$ cat config.mk
export PLATFORM = asap7
export DESIGN_NAME = mem_copy_engine
export DESIGN_NICKNAME = d
export VERILOG_FILES = /design/src/rtl/mem_copy_engine.sv
export SDC_FILE = /design/constraint.sdc
export NUM_CORES = 1
export LEC_CHECK = 0
export ABC_AREA = 1
export BUFFER_PORTS_ARGS = -buffer_cell BUFx4_ASAP7_75t_R
export CELL_PAD_IN_SITES_DETAIL_PLACEMENT = 1
export CELL_PAD_IN_SITES_GLOBAL_PLACEMENT = 1
export CORE_MARGIN = 0.75
export CORE_UTILIZATION = 46
export CORNER = TC
export CTS_CLUSTER_SIZE = 14
export DETAILED_ROUTE_END_ITERATION = 12
export HOLD_SLACK_MARGIN = 2.0
export PLACE_DENSITY = 0.85
export SYNTH_ARGS = -nofsm -noshare
export SYNTH_HDL_FRONTEND = slang
export SYNTH_SLANG_ARGS = --single-unit
$ cat constraint.sdc
# times in ps, capacitances in fF
create_clock -name clk -period 380 [get_ports clk]
set_input_delay 57 -clock clk [delete_from_list [all_inputs] [get_ports clk]]
set_output_delay 57 -clock clk [all_outputs]
set_load 0.5 [all_outputs]
$ cat src/rtl/mem_copy_engine.sv
// rtl/mem_copy_engine.sv - word-by-word memory copy engine (read/write alternating)
//
// Purpose: copies `length` words from src_addr upward to dst_addr upward over a
// single-port word-addressed memory, one word per two cycles (READ then WRITE).
//
// Ports:
//   clk, rst           clock; asynchronous active-low reset
//   start              copy request, accepted only in IDLE
//   src_addr, dst_addr first source / destination word addresses
//   length             number of words to copy (0 gives an immediate done)
//   abort              ends the transfer in READ/WRITE; current strobe still completes
//   addr, write_data   memory address / write data (0 when idle)
//   mem_read           read strobe; read_data is returned in the same cycle
//   mem_write          write strobe; memory writes at the end of the cycle
//   read_data          memory read data
//   busy               high in READ and WRITE
//   done               one-cycle completion pulse
//   aborted            last transfer ended by abort; cleared on the next accepted start
//   words_done         words written in the current or most recent transfer

module mem_copy_engine #(
    parameter int DATA_W = 32,
    parameter int LEN_W  = 16
) (
    input  logic              clk,
    input  logic              rst,
    input  logic              start,
    input  logic [DATA_W-1:0] src_addr,
    input  logic [DATA_W-1:0] dst_addr,
    input  logic [LEN_W-1:0]  length,
    input  logic              abort,
    output logic [DATA_W-1:0] addr,
    output logic [DATA_W-1:0] write_data,
    output logic              mem_read,
    output logic              mem_write,
    input  logic [DATA_W-1:0] read_data,
    output logic              busy,
    output logic              done,
    output logic              aborted,
    output logic [LEN_W-1:0]  words_done
);

    typedef enum logic [1:0] {
        S_IDLE  = 2'd0,
        S_READ  = 2'd1,
        S_WRITE = 2'd2,
        S_DONE  = 2'd3
    } state_t;

    localparam logic [DATA_W-1:0] ONE_D = DATA_W'(1);
    localparam logic [LEN_W-1:0]  ONE_L = LEN_W'(1);

    state_t              state_q, state_d;
    logic [DATA_W-1:0]   src_ptr_q, src_ptr_d;
    logic [DATA_W-1:0]   dst_ptr_q, dst_ptr_d;
    logic [LEN_W-1:0]    remaining_q, remaining_d;
    logic [DATA_W-1:0]   buf_q, buf_d;
    logic [LEN_W-1:0]    words_done_q, words_done_d;
    logic                aborted_q, aborted_d;

    // Bus outputs are registered: they are computed from the next state so
    // that in each state they show the values that state calls for.
    logic [DATA_W-1:0]   addr_q, addr_d;
    logic [DATA_W-1:0]   write_data_q, write_data_d;
    logic                mem_read_q, mem_read_d;
    logic                mem_write_q, mem_write_d;
    logic                busy_q, busy_d;
    logic                done_q, done_d;

    always_comb begin
        state_d      = state_q;
        src_ptr_d    = src_ptr_q;
        dst_ptr_d    = dst_ptr_q;
        remaining_d  = remaining_q;
        buf_d        = buf_q;
        words_done_d = words_done_q;
        aborted_d    = aborted_q;

        case (state_q)
            S_IDLE: begin
                // start has priority over abort here; abort is meaningless in IDLE
                if (start) begin
                    src_ptr_d    = src_addr;
                    dst_ptr_d    = dst_addr;
                    remaining_d  = length;
                    words_done_d = '0;
                    aborted_d    = 1'b0;
                    state_d      = (length == '0) ? S_DONE : S_READ;
                end
            end
            S_READ: begin
                buf_d     = read_data;
                src_ptr_d = src_ptr_q + ONE_D;
                if (abort) begin
                    aborted_d = 1'b1;
                    state_d   = S_DONE;
                end else begin
                    state_d   = S_WRITE;
                end
            end
            S_WRITE: begin
                // The write strobe of this cycle is not gated by abort, so the
                // word lands and is counted either way.
                dst_ptr_d    = dst_ptr_q + ONE_D;
                words_done_d = words_done_q + ONE_L;
                remaining_d  = remaining_q - ONE_L;
                if (abort) begin
                    aborted_d = 1'b1;
                    state_d   = S_DONE;
                end else if (remaining_q == ONE_L) begin
                    state_d   = S_DONE;
                end else begin
                    state_d   = S_READ;
                end
            end
            S_DONE: begin
                state_d = S_IDLE;
            end
            default: begin
                state_d = S_IDLE;
            end
        endcase

        mem_read_d   = (state_d == S_READ);
        mem_write_d  = (state_d == S_WRITE);
        busy_d       = (state_d == S_READ) || (state_d == S_WRITE);
        done_d       = (state_d == S_DONE);
        addr_d       = '0;
        write_data_d = '0;
        if (state_d == S_READ) begin
            addr_d = src_ptr_d;
        end else if (state_d == S_WRITE) begin
            addr_d       = dst_ptr_d;
            write_data_d = buf_d;
        end
    end

    always_ff @(posedge clk or negedge rst) begin
        if (!rst) begin
            state_q      <= S_IDLE;
            src_ptr_q    <= '0;
            dst_ptr_q    <= '0;
            remaining_q  <= '0;
            buf_q        <= '0;
            words_done_q <= '0;
            aborted_q    <= 1'b0;
            addr_q       <= '0;
            write_data_q <= '0;
            mem_read_q   <= 1'b0;
            mem_write_q  <= 1'b0;
            busy_q       <= 1'b0;
            done_q       <= 1'b0;
        end else begin
            state_q      <= state_d;
            src_ptr_q    <= src_ptr_d;
            dst_ptr_q    <= dst_ptr_d;
            remaining_q  <= remaining_d;
            buf_q        <= buf_d;
            words_done_q <= words_done_d;
            aborted_q    <= aborted_d;
            addr_q       <= addr_d;
            write_data_q <= write_data_d;
            mem_read_q   <= mem_read_d;
            mem_write_q  <= mem_write_d;
            busy_q       <= busy_d;
            done_q       <= done_d;
        end
    end

    assign addr       = addr_q;
    assign write_data = write_data_q;
    assign mem_read   = mem_read_q;
    assign mem_write  = mem_write_q;
    assign busy       = busy_q;
    assign done       = done_q;
    assign aborted    = aborted_q;
    assign words_done = words_done_q;

endmodule

$ cat asap7_excerpts/config.mk
# From asap7/config.mk (excerpt)
# A value set with ?= is a default, which the design's own settings replace.
export DONT_USE_CELLS          = *x1p*_ASAP7* *xp*_ASAP7*
export DONT_USE_CELLS          += SDF* ICG*
export PLACE_DENSITY ?= 0.60
export MIN_ROUTING_LAYER       ?= M2
export MIN_CLK_ROUTING_LAYER   ?= M4
export MAX_ROUTING_LAYER       ?= M7
$ cat asap7_excerpts/tech.lef
# From asap7/lef/asap7_tech_1x_201209.lef (excerpt)
LAYER M2
  TYPE ROUTING ;
  DIRECTION HORIZONTAL ;
  WIDTH 0.018 ;
  PITCH 0.045 0.036 ;
END M2
LAYER M3
  TYPE ROUTING ;
  DIRECTION VERTICAL ;
  PITCH 0.036 ;
  WIDTH 0.018 ;
END M3
LAYER M4
  TYPE ROUTING ;
  DIRECTION HORIZONTAL ;
  PITCH 0.048 ;
  WIDTH 0.024 ;
END M4
LAYER M5
  TYPE ROUTING ;
  DIRECTION VERTICAL ;
  PITCH 0.048 ;
  WIDTH 0.024 ;
END M5
LAYER M6
  TYPE ROUTING ;
  DIRECTION HORIZONTAL ;
  PITCH 0.064 ;
  WIDTH 0.032 ;
END M6
LAYER M7
  TYPE ROUTING ;
  DIRECTION VERTICAL ;
  PITCH 0.064 ;
  WIDTH 0.032 ;
  TYPE ROUTING ;
  DIRECTION VERTICAL ;
END M7
# From asap7/lef/asap7sc7p5t_28_R_1x_220121a.lef (excerpt)
SITE asap7sc7p5t
  CLASS CORE ;
  SIZE 0.054 BY 0.270 ;
END asap7sc7p5t
$ cat asap7_excerpts/setRC.tcl
# From asap7/setRC.tcl (excerpt)
# Resistance in kohm and capacitance in fF, per um of wire. Final timing uses extracted values instead.
set_layer_rc -layer M2 -resistance 4.62311E-02 -capacitance 1.84542E-01
set_layer_rc -layer M3 -resistance 3.63251E-02 -capacitance 1.53955E-01
set_layer_rc -layer M4 -resistance 2.03083E-02 -capacitance 1.89434E-01
set_layer_rc -layer M5 -resistance 1.93005E-02 -capacitance 1.71593E-01
set_layer_rc -layer M6 -resistance 1.18619E-02 -capacitance 1.76146E-01
set_layer_rc -layer M7 -resistance 1.25311E-02 -capacitance 1.47030E-01
set_wire_rc -signal -resistance 3.23151E-02 -capacitance 1.73323E-01
set_wire_rc -clock -resistance 5.13971E-02 -capacitance 1.44549E-01
$ cat asap7_excerpts/cells.lib
/* Parts of the Liberty data used for synthesis and timing (excerpt, values as in the source). It
   holds, for a selection of cell families, the type with the most total area after synthesis of the
   first run. It also covers part of the worst setup path after synthesis of the first run. Some of
   that path's arcs have their delay table, in full. Further tables are examples, with their first
   few index points only. Units and nominal conditions, the same in each file, are given once. Other
   cells, attributes and tables are omitted. */
/* asap7/lib/NLDM/asap7sc7p5t_OA_RVT_TT_nldm_211120.lib.gz */
library (asap7sc7p5t_OA_RVT_TT_nldm_211120) {
  delay_model : table_lookup;
  capacitive_load_unit (1,ff);
  leakage_power_unit : "1pW";
  time_unit : "1ps";
  voltage_unit : "1V";
  nom_temperature : 25;
  nom_voltage : 0.7;
  operating_conditions (PVT_0P7V_25C) {
    process : 1;
    temperature : 25;
    voltage : 0.7;
  }
  cell (OAI21x1_ASAP7_75t_R) {
    area : 0.11664;
    leakage_power () {
      value : 140.085;
    }
    pin (Y) {
      direction : output;
      function : "(!A1 * !A2) + (!B)";
    }
    pin (A1) {
      direction : input;
      capacitance : 1.1124;
      rise_capacitance : 1.1124;
      fall_capacitance : 1.09705;
    }
    pin (A2) {
      direction : input;
      capacitance : 0.952497;
      rise_capacitance : 0.952497;
      fall_capacitance : 0.952422;
    }
    pin (B) {
      direction : input;
      capacitance : 1.25069;
      rise_capacitance : 1.24855;
      fall_capacitance : 1.25069;
    }
  }
}
/* asap7/lib/NLDM/asap7sc7p5t_SEQ_RVT_TT_nldm_220123.lib */
library (asap7sc7p5t_SEQ_RVT_TT_nldm_220123) {
  power_lut_template (passive_power_template_7x1) {
    variable_1 : input_transition_time;
  }
  cell (DFFASRHQNx1_ASAP7_75t_R) {
    area : 0.37908;
    leakage_power () {
      value : 288.555;
    }
    pin (QN) {
      direction : output;
      function : "IQN";
    }
    pin (CLK) {
      direction : input;
      capacitance : 0.462899;
      rise_capacitance : 0.462899;
      fall_capacitance : 0.461096;
      internal_power () {
        when : "(!D * !RESETN * !SETN * !QN)";
        rise_power (passive_power_template_7x1) {
          index_1 ("5, 10");
          values ( \
            "0.267014, 0.264108" \
          );
        }
      }
    }
    pin (D) {
      direction : input;
      capacitance : 0.561679;
      rise_capacitance : 0.561679;
      fall_capacitance : 0.558755;
    }
    pin (RESETN) {
      direction : input;
      capacitance : 0.73979;
      rise_capacitance : 0.73979;
      fall_capacitance : 0.737324;
    }
    pin (SETN) {
      direction : input;
      capacitance : 1.07945;
      rise_capacitance : 1.07724;
      fall_capacitance : 1.07945;
    }
    ff (IQN,IQNN) {
      clear : "!SETN";
      clocked_on : "CLK";
      next_state : "!D";
      preset : "!RESETN";
    }
  }
}
/* asap7/lib/NLDM/asap7sc7p5t_SIMPLE_RVT_TT_nldm_211120.lib.gz */
library (asap7sc7p5t_SIMPLE_RVT_TT_nldm_211120) {
  lu_table_template (delay_template_7x7_x1) {
    variable_1 : input_net_transition;
    variable_2 : total_output_net_capacitance;
  }
  power_lut_template (power_template_7x7_x1) {
    variable_1 : input_transition_time;
    variable_2 : total_output_net_capacitance;
  }
  cell (NAND2x1_ASAP7_75t_R) {
    area : 0.08748;
    leakage_power () {
      value : 91.2355;
    }
    pin (Y) {
      direction : output;
      function : "(!A) + (!B)";
      timing () {
        related_pin : "A";
        timing_sense : negative_unate;
        timing_type : combinational;
        cell_rise (delay_template_7x7_x1) {
          index_1 ("5, 10, 20, 40, 80, 160, 320");
          index_2 ("0.72, 1.44, 2.88, 5.76, 11.52, 23.04, 46.08");
          values ( \
            "10.3771, 13.3413, 19.1228, 30.5845, 53.379, 98.8811, 189.833", \
            "12.0925, 15.154, 20.9162, 32.3863, 55.2153, 100.62, 191.583", \
            "15.7507, 18.7545, 24.5881, 36.0576, 58.8838, 104.254, 195.214", \
            "21.3315, 25.3203, 32.1452, 43.7216, 66.2966, 111.945, 202.613", \
            "29.1912, 34.8475, 43.9521, 58.3469, 81.6269, 126.7, 217.199", \
            "40.4332, 48.1528, 60.5689, 80.4883, 110.823, 157.212, 247.532", \
            "57.4361, 67.6185, 84.5849, 111.54, 153.242, 214.379, 309.309" \
          );
        }
      }
      internal_power () {
        related_pin : "B";
        rise_power (power_template_7x7_x1) {
          index_1 ("5, 10, 20");
          index_2 ("0.72, 1.44");
          values ( \
            "0.193895, 0.201608", \
            "0.186267, 0.19231", \
            "0.178721, 0.183319" \
          );
        }
      }
    }
    pin (A) {
      direction : input;
      capacitance : 0.990183;
      rise_capacitance : 0.990183;
      fall_capacitance : 0.953971;
    }
    pin (B) {
      direction : input;
      capacitance : 0.990331;
      rise_capacitance : 0.988843;
      fall_capacitance : 0.990331;
    }
  }
  cell (NOR2x1_ASAP7_75t_R) {
    area : 0.08748;
    leakage_power () {
      value : 82.0628;
    }
    pin (Y) {
      direction : output;
      function : "(!A * !B)";
    }
    pin (A) {
      direction : input;
      capacitance : 1.00136;
      rise_capacitance : 0.963743;
      fall_capacitance : 1.00136;
    }
    pin (B) {
      direction : input;
      capacitance : 1.01718;
      rise_capacitance : 1.01718;
      fall_capacitance : 1.01471;
    }
  }
  cell (NOR2x2_ASAP7_75t_R) {
    area : 0.1458;
    pin (Y) {
      direction : output;
      function : "(!A * !B)";
      timing () {
        related_pin : "B";
        timing_sense : negative_unate;
        timing_type : combinational;
        cell_fall (delay_template_7x7_x1) {
          index_1 ("5, 10, 20, 40, 80, 160, 320");
          index_2 ("1.44, 2.88, 5.76, 11.52, 23.04, 46.08, 92.16");
          values ( \
            "7.57852, 10.0167, 14.8267, 24.2517, 43.0262, 80.4816, 155.398", \
            "9.17407, 11.6296, 16.5004, 25.9813, 44.7766, 82.1907, 157.094", \
            "11.8038, 14.945, 20.0166, 29.4381, 48.2054, 85.619, 160.568", \
            "15.4181, 19.7415, 26.3428, 36.6075, 55.2911, 92.6431, 167.442", \
            "20.3562, 26.1443, 35.2838, 48.8873, 69.9344, 107.437, 181.927", \
            "27.1927, 35.0518, 47.4939, 66.1956, 94.2054, 136.107, 210.979", \
            "36.7279, 47.3142, 63.9741, 89.743, 127.333, 184.934, 269.099" \
          );
        }
      }
    }
    pin (A) {
      direction : input;
      capacitance : 1.93079;
      rise_capacitance : 1.86264;
      fall_capacitance : 1.93079;
    }
    pin (B) {
      direction : input;
      capacitance : 2.05083;
      rise_capacitance : 2.05083;
      fall_capacitance : 2.04352;
    }
  }
}
# [Word-level counts from Yosys, hierarchy flattened]
# Index checks and enable logic that the tools add are counted.
[classes] n_addsub=4 eq_ne=9 n_mux=22 n_reduce_logical=8
[op_table] cell="two-way mux 32 bit" count=7
[op_table] cell="case mux 32 bit (2 select lines)" count=2
[op_table] cell="adder 32 x 1 -> 32 bit (second input constant)" count=2
[op_table] cell="case mux 16 bit (2 select lines)" count=2
[op_table] cell="two-way mux 16 bit" count=2
[op_table] cell="adder 16 x 1 -> 16 bit (second input constant)" count=1
[op_table] cell="== test 16 x 1 -> 1 bit (second input constant)" count=1
[op_table] cell="zero test 16 bit" count=1
[op_table] cell="subtractor 16 x 1 -> 16 bit (second input constant)" count=1
[op_table] cell="== test 2 bit (second input constant)" count=4
[op_table] cell="two-way mux 2 bit" count=4
[op_table] cell="case mux 2 bit (4 select lines)" count=1
[op_table] cell="== test 2 x 1 -> 1 bit (second input constant)" count=2
[op_table] cell="nonzero test 2 bit" count=2
[op_table] cell="two-way mux 1 bit" count=3
[op_table] cell="AND reduction 3 bit" count=1
[op_table] cell="zero test 2 bit" count=1
[op_table] cell="inequality test 2 x 1 -> 1 bit (second input constant)" count=1
[op_table] cell="inequality test 2 bit (second input constant)" count=1
[op_table] cell="case mux 1 bit (2 select lines)" count=1
[op_table] cell="AND reduction 2 bit" count=1
[op_table] cell="OR reduction 2 bit" count=1
[op_table] cell="logical OR 1 bit" count=1
[totals] ff_bits=199 input_bits=116 output_inout_bits=85 elab_cells=56

# [Depth between registers and ports, before layout]
# Gate-level depths: netlist of the first run.
[depth] word_depth=7 ltp_mapped=11 ltp_nobuf=10

# [Least setup slack after synthesis of the first run]
# Ideal clock, no wire load.
[synth_path] path_kind="flip-flop to flip-flop" from="register dst_ptr_q[1]" to="register addr_q[12] (netlist: addr[12])" setup_time_ps=27.4 t_arrival_ps=267.9 t_required_ps=352.6 path_slack_ps=84.7 path_stages_with_launch=10 n_path_buf=0 period_less_slack_ps=295.3 path_cell_list="DFFASRHQNx1 > NOR2x2 > NAND2x1 > NOR2x1 > INVx1 > NOR2x1 > NAND2x1 > AND2x2 > NOR2x1 > OAI22x1"
[synth_between] elab_chain_len=4
[synth_rtl] item="start, declared" line="55" rtl="logic [DATA_W-1:0] dst_ptr_q, dst_ptr_d;"
[synth_rtl] item="start signal, assigned" line="156" rtl="dst_ptr_q <= dst_ptr_d;"
[synth_rtl] item="adder 32 x 1 -> 32 bit" line="104" rtl="dst_ptr_d = dst_ptr_q + ONE_D;"
[synth_rtl] item="case mux 32 bit (2 select lines)" line="79" rtl="case (state_q)"
[synth_rtl] item="two-way mux 32 bit" line="132" rtl="end else if (state_d == S_WRITE) begin"
[synth_rtl] item="two-way mux 32 bit" line="130" rtl="if (state_d == S_READ) begin"
[synth_rtl] item="named net addr_d[12]" line="63" rtl="logic [DATA_W-1:0] addr_q, addr_d;"
[synth_rtl] item="end signal, assigned" line="161" rtl="addr_q <= addr_d;"
[synth_rtl] item="end, declared" line="63"
# The timed path passes the listed nets, and every way through them passes these cells.
# A chain may end at the register's enable or synchronous reset.

# [Worst setup path after layout of the first run]
[layout_path] from="register state_q[1]" to="register addr_q[8] (netlist: addr[8])"
[layout_between] elab_chain_len=5 word_cells_on_any_way=12 classes_between="eq/ne: 5; mux: 6; reduce/logical: 1"
[layout_rtl] item="start, declared" line="53" rtl="state_t state_q, state_d;"
[layout_rtl] item="start signal, assigned" line="154" rtl="state_q <= state_d;"
[layout_rtl] item="== test 2 bit, or another cell as far along" line="79"
[layout_rtl] item="case mux 2 bit (4 select lines)" line="79"
[layout_rtl] item="== test 2 bit" line="132"
[layout_rtl] item="two-way mux 32 bit" line="132"
[layout_rtl] item="two-way mux 32 bit *" line="130"
[layout_rtl] item="named net addr_d[8]" line="63"
# The timed path passes the listed nets; every way through them passes the cells marked *.

# [Cells and area after synthesis of the first run, for the excerpt's cell types]
[synth_cell_usage] cell="DFFASRHQNx1" count=199 total_area_um2=75.437
[synth_cell_usage] cell="NAND2x1" count=209 total_area_um2=18.283
[synth_cell_usage] cell="NOR2x1" count=155 total_area_um2=13.559
[synth_cell_usage] cell="OAI21x1" count=94 total_area_um2=10.964
[synth_cell_usage] cell="NOR2x2" count=2 total_area_um2=0.292
[synth_cell_usage] cell="other types (31)" count=649 total_area_um2=55.346
[synth_cell_usage] cell="all cells" count=1308 total_area_um2=173.881

# [Worst setup path after synthesis of the first run, arc by arc]
# Ideal clock, no wire load.
[synth_launch] path_kind="flip-flop to flip-flop" launch_clk_at_ps=0.0
[synth_arcs] cell="DFFASRHQNx1" arc="CLK to QN" edges="rise to rise" in_slew_ps=0.0 fanout=3 load_fF=3.22 arc_delay_ps=65.0 t_out_ps=65.0
[synth_arcs] cell="NOR2x2" arc="B to Y" edges="rise to fall" in_slew_ps=42.2 fanout=5 load_fF=4.46 arc_delay_ps=23.8 t_out_ps=88.7
[synth_arcs] cell="NAND2x1" arc="A to Y" edges="fall to rise" in_slew_ps=25.9 fanout=4 load_fF=4.31 arc_delay_ps=32.5 t_out_ps=121.3
[synth_arcs] cell="NOR2x1" arc="A to Y" edges="rise to fall" in_slew_ps=46.3 fanout=6 load_fF=4.93 arc_delay_ps=36.9 t_out_ps=158.2
[synth_arcs] cell="INVx1" arc="A to Y" edges="fall to rise" in_slew_ps=44.3 fanout=1 load_fF=1.02 arc_delay_ps=18.4 t_out_ps=176.6
[synth_arcs] cell="NOR2x1" arc="B to Y" edges="rise to fall" in_slew_ps=20.8 fanout=3 load_fF=3.27 arc_delay_ps=21.4 t_out_ps=198.0
[synth_arcs] cell="NAND2x1" arc="B to Y" edges="fall to rise" in_slew_ps=30.1 fanout=2 load_fF=1.48 arc_delay_ps=19.8 t_out_ps=217.9
[synth_arcs] cell="AND2x2" arc="B to Y" edges="rise to rise" in_slew_ps=23.4 fanout=1 load_fF=0.96 arc_delay_ps=23.8 t_out_ps=241.6
[synth_arcs] cell="NOR2x1" arc="A to Y" edges="rise to fall" in_slew_ps=10.1 fanout=2 load_fF=1.69 arc_delay_ps=13.8 t_out_ps=255.4
[synth_arcs] cell="OAI22x1" arc="A1 to Y" edges="fall to rise" in_slew_ps=17.0 fanout=1 load_fF=0.56 arc_delay_ps=12.5 t_out_ps=267.9
[synth_path_end] t_arrival_ps=267.9 t_required_ps=352.6 path_slack_ps=84.7

==> results of run 1 <==
[registers in the layout, indices dropped and copies added (netlist names), 2 cells and up]
name and flops:
addr 32, buf_q 32, dst_ptr_q 32, src_ptr_q 32, write_data 32, remaining_q 16
words_done 16, state_q 2
[per-stage QoR]
stage	TNS [ps]	total power [mW]	cell area [um^2]
after floorplan	0	2.45	183
after global placement	0	2.75	205
after detailed placement	-21.8	2.77	205
after CTS	0	3.30	214
after global routing	0	3.42	214
final	0	3.30	214
[power by group]
group	total [mW]	leakage, nW	internal (mW)	switching, mW
registers	1.11	32.2	0.901	0.206
logic	1.67	112	0.693	0.979
clock network	0.516	8.14	0.222	0.293
total	3.30	152	1.82	1.48
[routing by layer]
layer  GRT usage, %  up-vias  share of wire (%)
M1                -     4748                  -
M2             28.2     7183                 37
M3             24.5      755                 50
M4             3.00      144                 10
M5             2.64        2                2.6
M6                0        0                  0
M7                0        -                  0
[kinds of logic (layout without fill, tap and decap cells)]
| family | after synthesis | in the layout | synth area share, % |
|---|---|---|---|
| compound gates | 296 | 296 | 19.6 |
| buf+inv | 304 | 548 | 9.22 |
| xor+xnor | 6 | 6 | 0.553 |
| simple gates | 502 | 502 | 27.2 |
| other cells | 1 | 199 | 0.0252 |
| flops | 199 | 199 | 43.4 |
[final timing paths]
check / from / to / slack, ps / cells past startpoint
worst min-delay path: dst_addr[31] / dst_ptr_q[31]$_DFF_PN0_ / 10 / 4
max in group asynchronous: rst / write_data[19]$_DFF_PN0_ / 287 / 4
worst max-delay path: state_q[1]$_DFF_PN0_ / addr[8]$_DFF_PN0_ / 11 / 9
worst max register to register: state_q[1]$_DFF_PN0_ / addr[8]$_DFF_PN0_ / 11 / 9
worst min register to register: words_done[15]$_DFFE_PN0P_ / words_done[15]$_DFFE_PN0P_ / 57 / 1
min in group asynchronous: rst / remaining_q[5]$_DFFE_PN0P_ / 18 / 4
[area by class of cell]
| cell class | count | area, um^2 | area share [%] |
|---|---|---|---|
| multi-input cells | 804 | 82.4 | 38.4 |
| flip-flops and latches | 199 | 75.4 | 35.2 |
| repair buffers | 262 | 25.9 | 12.1 |
| inverters | 254 | 11.3 | 5.25 |
| tie cells | 199 | 8.70 | 4.06 |
| well taps | 142 | 4.14 | 1.93 |
| clock buffers | 17 | 3.37 | 1.57 |
| clock inverters | 15 | 3.28 | 1.53 |
[repair_timing]
action,CTS,global route
hold buffers,34,2
setup buffers,1,3
hold endpoints to repair,68,3
setup endpoints to repair,9,13
pin swaps,0,1
[placed cells by master, fill, tap and decap left out, types with 3 or more instances in the layout]
master / count
OR2x2: 14
INVx1: 250
AND2x4: 30
AOI22x1: 24
AO32x1: 29
NAND2x1: 209
BUFx10: 19
CKINVDCx10: 4
BUFx4: 200
OA21x2: 47
AND2x2: 32
NAND2x2: 5
OAI22x1: 12
AOI21x1: 45
NOR3x1: 5
AO21x1: 36
NOR2x1: 155
BUFx6f: 4
AND3x1: 25
BUFx3: 19
OAI21x1: 94
NAND3x1: 12
INVx3: 3
INVx11: 3
TIEHIx1: 199
AO22x1: 5
OR3x1: 10
XOR2x2: 6
DFFASRHQNx1: 199
BUFx2: 36
[worst max-delay path: stages, from the launching register on]
cell,delay [ps]
DFFASRHQNx1,76
BUFx3,33
AND2x4,22
NAND2x2,29
NOR3x1,22
AOI21x1,30
AOI21x1,21
BUFx10,38
NAND2x1,40
OAI21x1,16
==> key figures, run 1 <==
Clock network
  – Cts bufs inserted: 17
  – Worst-path clk slew: 22 ps
  – Skew-Pair Late Insertion Delay: 92 ps
  – Clock sinks: 199
  – # H-tree levels: 4
  – Root Buffer: BUFx4
  – Deepest clock path buffer count: 2
  – Number of gates resized after CTS: 0
  – CTS tree: built

GRT
  – First-pass GRT wire length: 6.56 mm
  – Overall Global Routing Usage: between 10% and 20%
  – Total global routing overflow: 0
  – Number of global-route vias before repair: ~12000
  – Largest net degree at the start of global routing: 90

Timing
  – Hold_ws: 9.77 ps
  – Fmax: between 2000 and 3000 MHz
  – Slew headroom: 42.2%
  – Fin. Hold Viols: 0
  – Fin worst setup slack: 11.0 ps
  – Clock Skew: about 8.1 ps
  – Worst Max-Slew Pin Slew: 185 ps
  – Unrepaired setup endpoints after global routing: no
  – # setup viols final: 0
  – Post-route minimum period: 369 ps
  – Final worst-path cycle share: 97.1%
  – Slew Viols, Final: 0

Floorplan
  – Die area: 439 um^2
  – FP Rows: 71
  – Starting density of the core: a little under half
  – Die Ht: 20.9 um
  – Core area: 372 um^2
  – IO Pins: 201
  – Die X-Extent: 20.9 um

Worst setup path
  – Crit Path Max Fanout: 57
  – Critical path data required time: around 460 ps
  – Critical path class: flop to flop
  – Startpoint types: flop
  – WP data arrival: around 450 ps
  – Crit end category: flop

Final layout
  – Non-Filler Instances: 1892
  – Core Util, Final: 57.7%
  – Fin nets: 1853
  – Syn-to-layout area delta: 23.3%
  – # diodes: 0
  – Share of layout cells above drive strength 1: 24.9%
  – Fillers: 2748

Drt
  – DR vias: 12800
  – WL final: about 4.2 mm
  – Residual DRC: 0
  – Initial drt markers: approximately 340
  – Antenna viol nets, final: 0
  – DR pass1 iterations: 4
  – Wl on M2: 1.57 mm
  – DR WL M3: 2.11 mm
  – Routed M4 length: 438 um
  – WL per Instance: 2.24 um
  – Avg Vias per Cell: 6.78

Synthesis
  – Post-synthesis async set-or-reset flop share: 100%
  – Synthesized area: 174 um^2
  – Sequential cell area fraction in the yosys report: 43.4%
  – Synth top area share: a little over two fifths
  – Distinct cell type count of the synthesized netlist: 36
  – Post-synth top cells: INVx1, NAND2x1, DFFASRHQNx1, NOR2x1, OAI21x1
  – Primary FF master, synth: DFFASRHQNx1
  – Syn Inst Count: approximately 1300
  – Ranking of synthesized cells by area: DFFASRHQNx1, NAND2x1, NOR2x1
  – Mean Syn Cell Area: 0.133 um^2
  – Post-synth top area cell: DFFASRHQNx1
  – Flops & latches, synth: just under 200
  – Yosys warning total: 1
  – Most common cell in the netlist: INVx1

Flow run
  – Max-Cap Viols: 0

Pwr
  – Pwr per Cell Area: 15400 mW/mm^2
  – Max VDD drop: 6.22 mV
  – Static leakage: 152 nW

Place
  – Routability congestion estimate from global placement: 0.582
  – Inst Count DP: 1820
  – DP HPWL: approximately 3.2 mm
  – Worst slack, placed: -4.57 ps
  – Port-buffer cells: 200

Hold path
  – Worst Hold Class: input pin to flop

Outcome
  – Status: finished, final reports clean
Note: power is estimated with default switching activity, not from simulation.
==> run 2: changes to the inputs <==
--- a/config.mk
+++ b/config.mk
@@ -7,7 +7,7 @@
 export LEC_CHECK = 0
 export ABC_AREA = 1
 export BUFFER_PORTS_ARGS = -buffer_cell BUFx4_ASAP7_75t_R
-export CELL_PAD_IN_SITES_DETAIL_PLACEMENT = 1
+export CELL_PAD_IN_SITES_DETAIL_PLACEMENT = 0
 export CELL_PAD_IN_SITES_GLOBAL_PLACEMENT = 1
 export CORE_MARGIN = 0.75
 export CORE_UTILIZATION = 46
==> run 2 against run 1 <==
Net effect: power is 1.0% lower; non-clock buffer count is 5 lower; register-to-register slack better by 8 ps; clock skew shrank 0.17 ps; via count shrank 2.6%; cell area about the same; sequential share of layout area about the same; die area is the same; flip-flop and latch count unchanged; critical endpoint unchanged.
==> key figures, run 2 (same netlist as run 1, synthesis figures left out) <==
Timing
  – Slew headroom: 45.3% (was 42.2%)
  – # setup viols final: 0 (unchanged)
  – Worst Max-Slew Pin Slew: 175 ps (was 185 ps)
  – Slew Viols, Final: 0 (unchanged)
  – Post-route minimum period: 361 ps (was 369 ps)
  – Final worst-path cycle share: 94.9% (was 97.1%)
  – Setup TNS: 0 ps (unchanged)
  – Fin worst setup slack: 19.3 ps (was 11.0 ps)
  – Unrepaired setup endpoints after global routing: no (unchanged)
  – Fin. Hold Viols: 0 (unchanged)
  – Fmax: 2770 MHz (was 2710 MHz)
  – Hold_ws: 7.45 ps (was 9.77 ps)
  – Clock Skew: 7.98 ps (was 8.15 ps)

Drt
  – WL per Instance: 2.09 um (was 2.24 um)
  – DR vias: 12500 (was 12800)
  – DR pass1 iterations: 3 (was 4)
  – Antenna viol nets, final: 0 (unchanged)
  – Residual DRC: 0 (unchanged)
  – WL final: 3.95 mm (was 4.23 mm)
  – Avg Vias per Cell: 6.62 (was 6.78)
  – Initial drt markers: 282 (was 338)

Worst setup path
  – Crit Path Max Fanout: 57 (unchanged)
  – Critical path class: flop to flop (unchanged)
  – Critical path data required time: 461 ps (about the same)
  – Crit end category: flop (unchanged)
  – Critical path launch point: state_q[1]$_DFF_PN0_ (unchanged)
  – R2r startpoint: state_q[1]$_DFF_PN0_ (unchanged)
  – WP data arrival: 442 ps (was 450 ps)
  – Startpoint types: flop (unchanged)

Floorplan
  – IO Pins: 201 (unchanged)
  – Core area: 372 um^2 (unchanged)
  – Die area: 439 um^2 (unchanged)
  – Die X-Extent: 20.9 um (unchanged)
  – Die Ht: 20.9 um (unchanged)
  – FP Rows: 71 (unchanged)
  – Starting density of the core: 46.8% (unchanged)

GRT
  – First-pass GRT wire length: 6.10 mm (was 6.56 mm)
  – Total global routing overflow: 0 (unchanged)
  – Overall Global Routing Usage: 11.1% (was 11.9%)
  – Largest net degree at the start of global routing: 90 (unchanged)
  – Number of global-route vias before repair: 11600 (was 12400)

Place
  – Routability congestion estimate from global placement: 0.582 (unchanged)
  – DP HPWL: 3.00 mm (was 3.22 mm)
  – DP Area: 205 um^2 (unchanged)
  – Worst slack, placed: 3.70 ps (was -4.57 ps)
  – Port-buffer cells: 200 (unchanged)

Flow run
  – Max-Cap Viols: 0 (unchanged)

Final layout
  – Core Util, Final: 57.7% (about the same)
  – Final Instance Area: 214 um^2 (about the same)
  – Most frequent cells in the layout: INVx1, NAND2x1, BUFx4 (unchanged)
  – Syn-to-layout area delta: 23.3% (about the same)
  – Share of layout cells above drive strength 1: 24.8% (was 24.9%)
  – Fin nets: 1848 (was 1853)
  – Fillers: 2033 (was 2748)
  – Commonest non-fill, non-tap cell in the layout: INVx1 (unchanged)
  – # diodes: 0 (unchanged)

Clock network
  – Worst-path clk slew: 20 ps (was 22 ps)
  – Cts bufs inserted: 17 (unchanged)
  – # H-tree levels: 4 (unchanged)
  – CTS tree: built (unchanged)
  – Root Buffer: BUFx4 (unchanged)
  – Skew-Pair Late Insertion Delay: 90 ps (was 92 ps)
  – Deepest clock path buffer count: 2 (unchanged)
  – Clock sinks: 199 (unchanged)

Pwr
  – Static leakage: 152 nW (about the same)
  – Pwr per Cell Area: 15200 mW/mm^2 (was 15400 mW/mm^2)
  – Max VDD drop: 6.14 mV (was 6.22 mV)

Outcome
  – Status: finished, final reports clean (unchanged)

Hold path
  – Worst Hold Class: input pin to asynchronous set/reset pin (was input pin to flop)
## run 2: final timing paths
path / slack, ps / cells after the start / end
setup / recovery: 19 / 9 / addr[8]$_DFF_PN0_
hold / removal: 7 / 3 / dst_ptr_q[14]$_DFF_PN0_
setup reg to reg: 19 / 9 / addr[8]$_DFF_PN0_
hold reg to reg: 57 / 1 / words_done[15]$_DFFE_PN0P_
max in group asynchronous: 301 / 3 / words_done[4]$_DFFE_PN0P_
min in group clk: 11 / 3 / dst_ptr_q[4]$_DFF_PN0_
## run 2: power by group
| part | leakage, nW | total (mW) | internal (mW) | switching [mW] |
|---|---|---|---|---|
| clock network | 7.83 | 0.502 | 0.231 | 0.271 |
| logic | 112 | 1.65 | 0.688 | 0.965 |
| registers | 32.2 | 1.11 | 0.902 | 0.205 |
## run 2: routing by layer
layer	GRT usage [%]	routed length, um	vias up
M7	0	0	-
M6	0	0	0
M5	2.44	111	0
M4	2.90	403	126
M3	21.7	1900	765
M2	27.6	1530	6869
M1	-	-	4738
## run 2: critical path: stages (launching register included)
cell,delay (ps)
DFFASRHQNx1,83
BUFx3,33
AND2x4,20
NAND2x2,29
NOR3x1,23
AOI21x1,30
AOI21x1,21
BUFx10,45
NAND2x1,35
OAI21x1,15
## run 2: cell type report
class	count	area, um^2	share of cell area (%)
inverters	254	11.3	5.26
multi-input cells	804	82.5	38.5
clock inverters	13	3.03	1.41
clock buffers	19	3.72	1.73
flip-flops and latches	199	75.4	35.2
well taps	142	4.14	1.93
repair buffers	257	25.5	11.9
tie cells	199	8.70	4.06
## run 2: what timing repair did
| action | CTS | global route |
|---|---|---|
| hold endpoints to repair | 65 | 3 |
| hold buffers | 32 | 2 |
| setup buffers | 0 | 1 |
| gates resized for setup | 0 | 4 |
| endpoints found under the setup margin | 0 | 55 |
## run 2: metrics by stage
step / total power [mW] / std cells
final: 3.26 / 1887
after CTS: 3.26 / 1884
after global placement: 2.75 / 1820
after detailed placement: 2.76 / 1820
after global routing: 3.39 / 1887
after floorplan: 2.45 / 1506
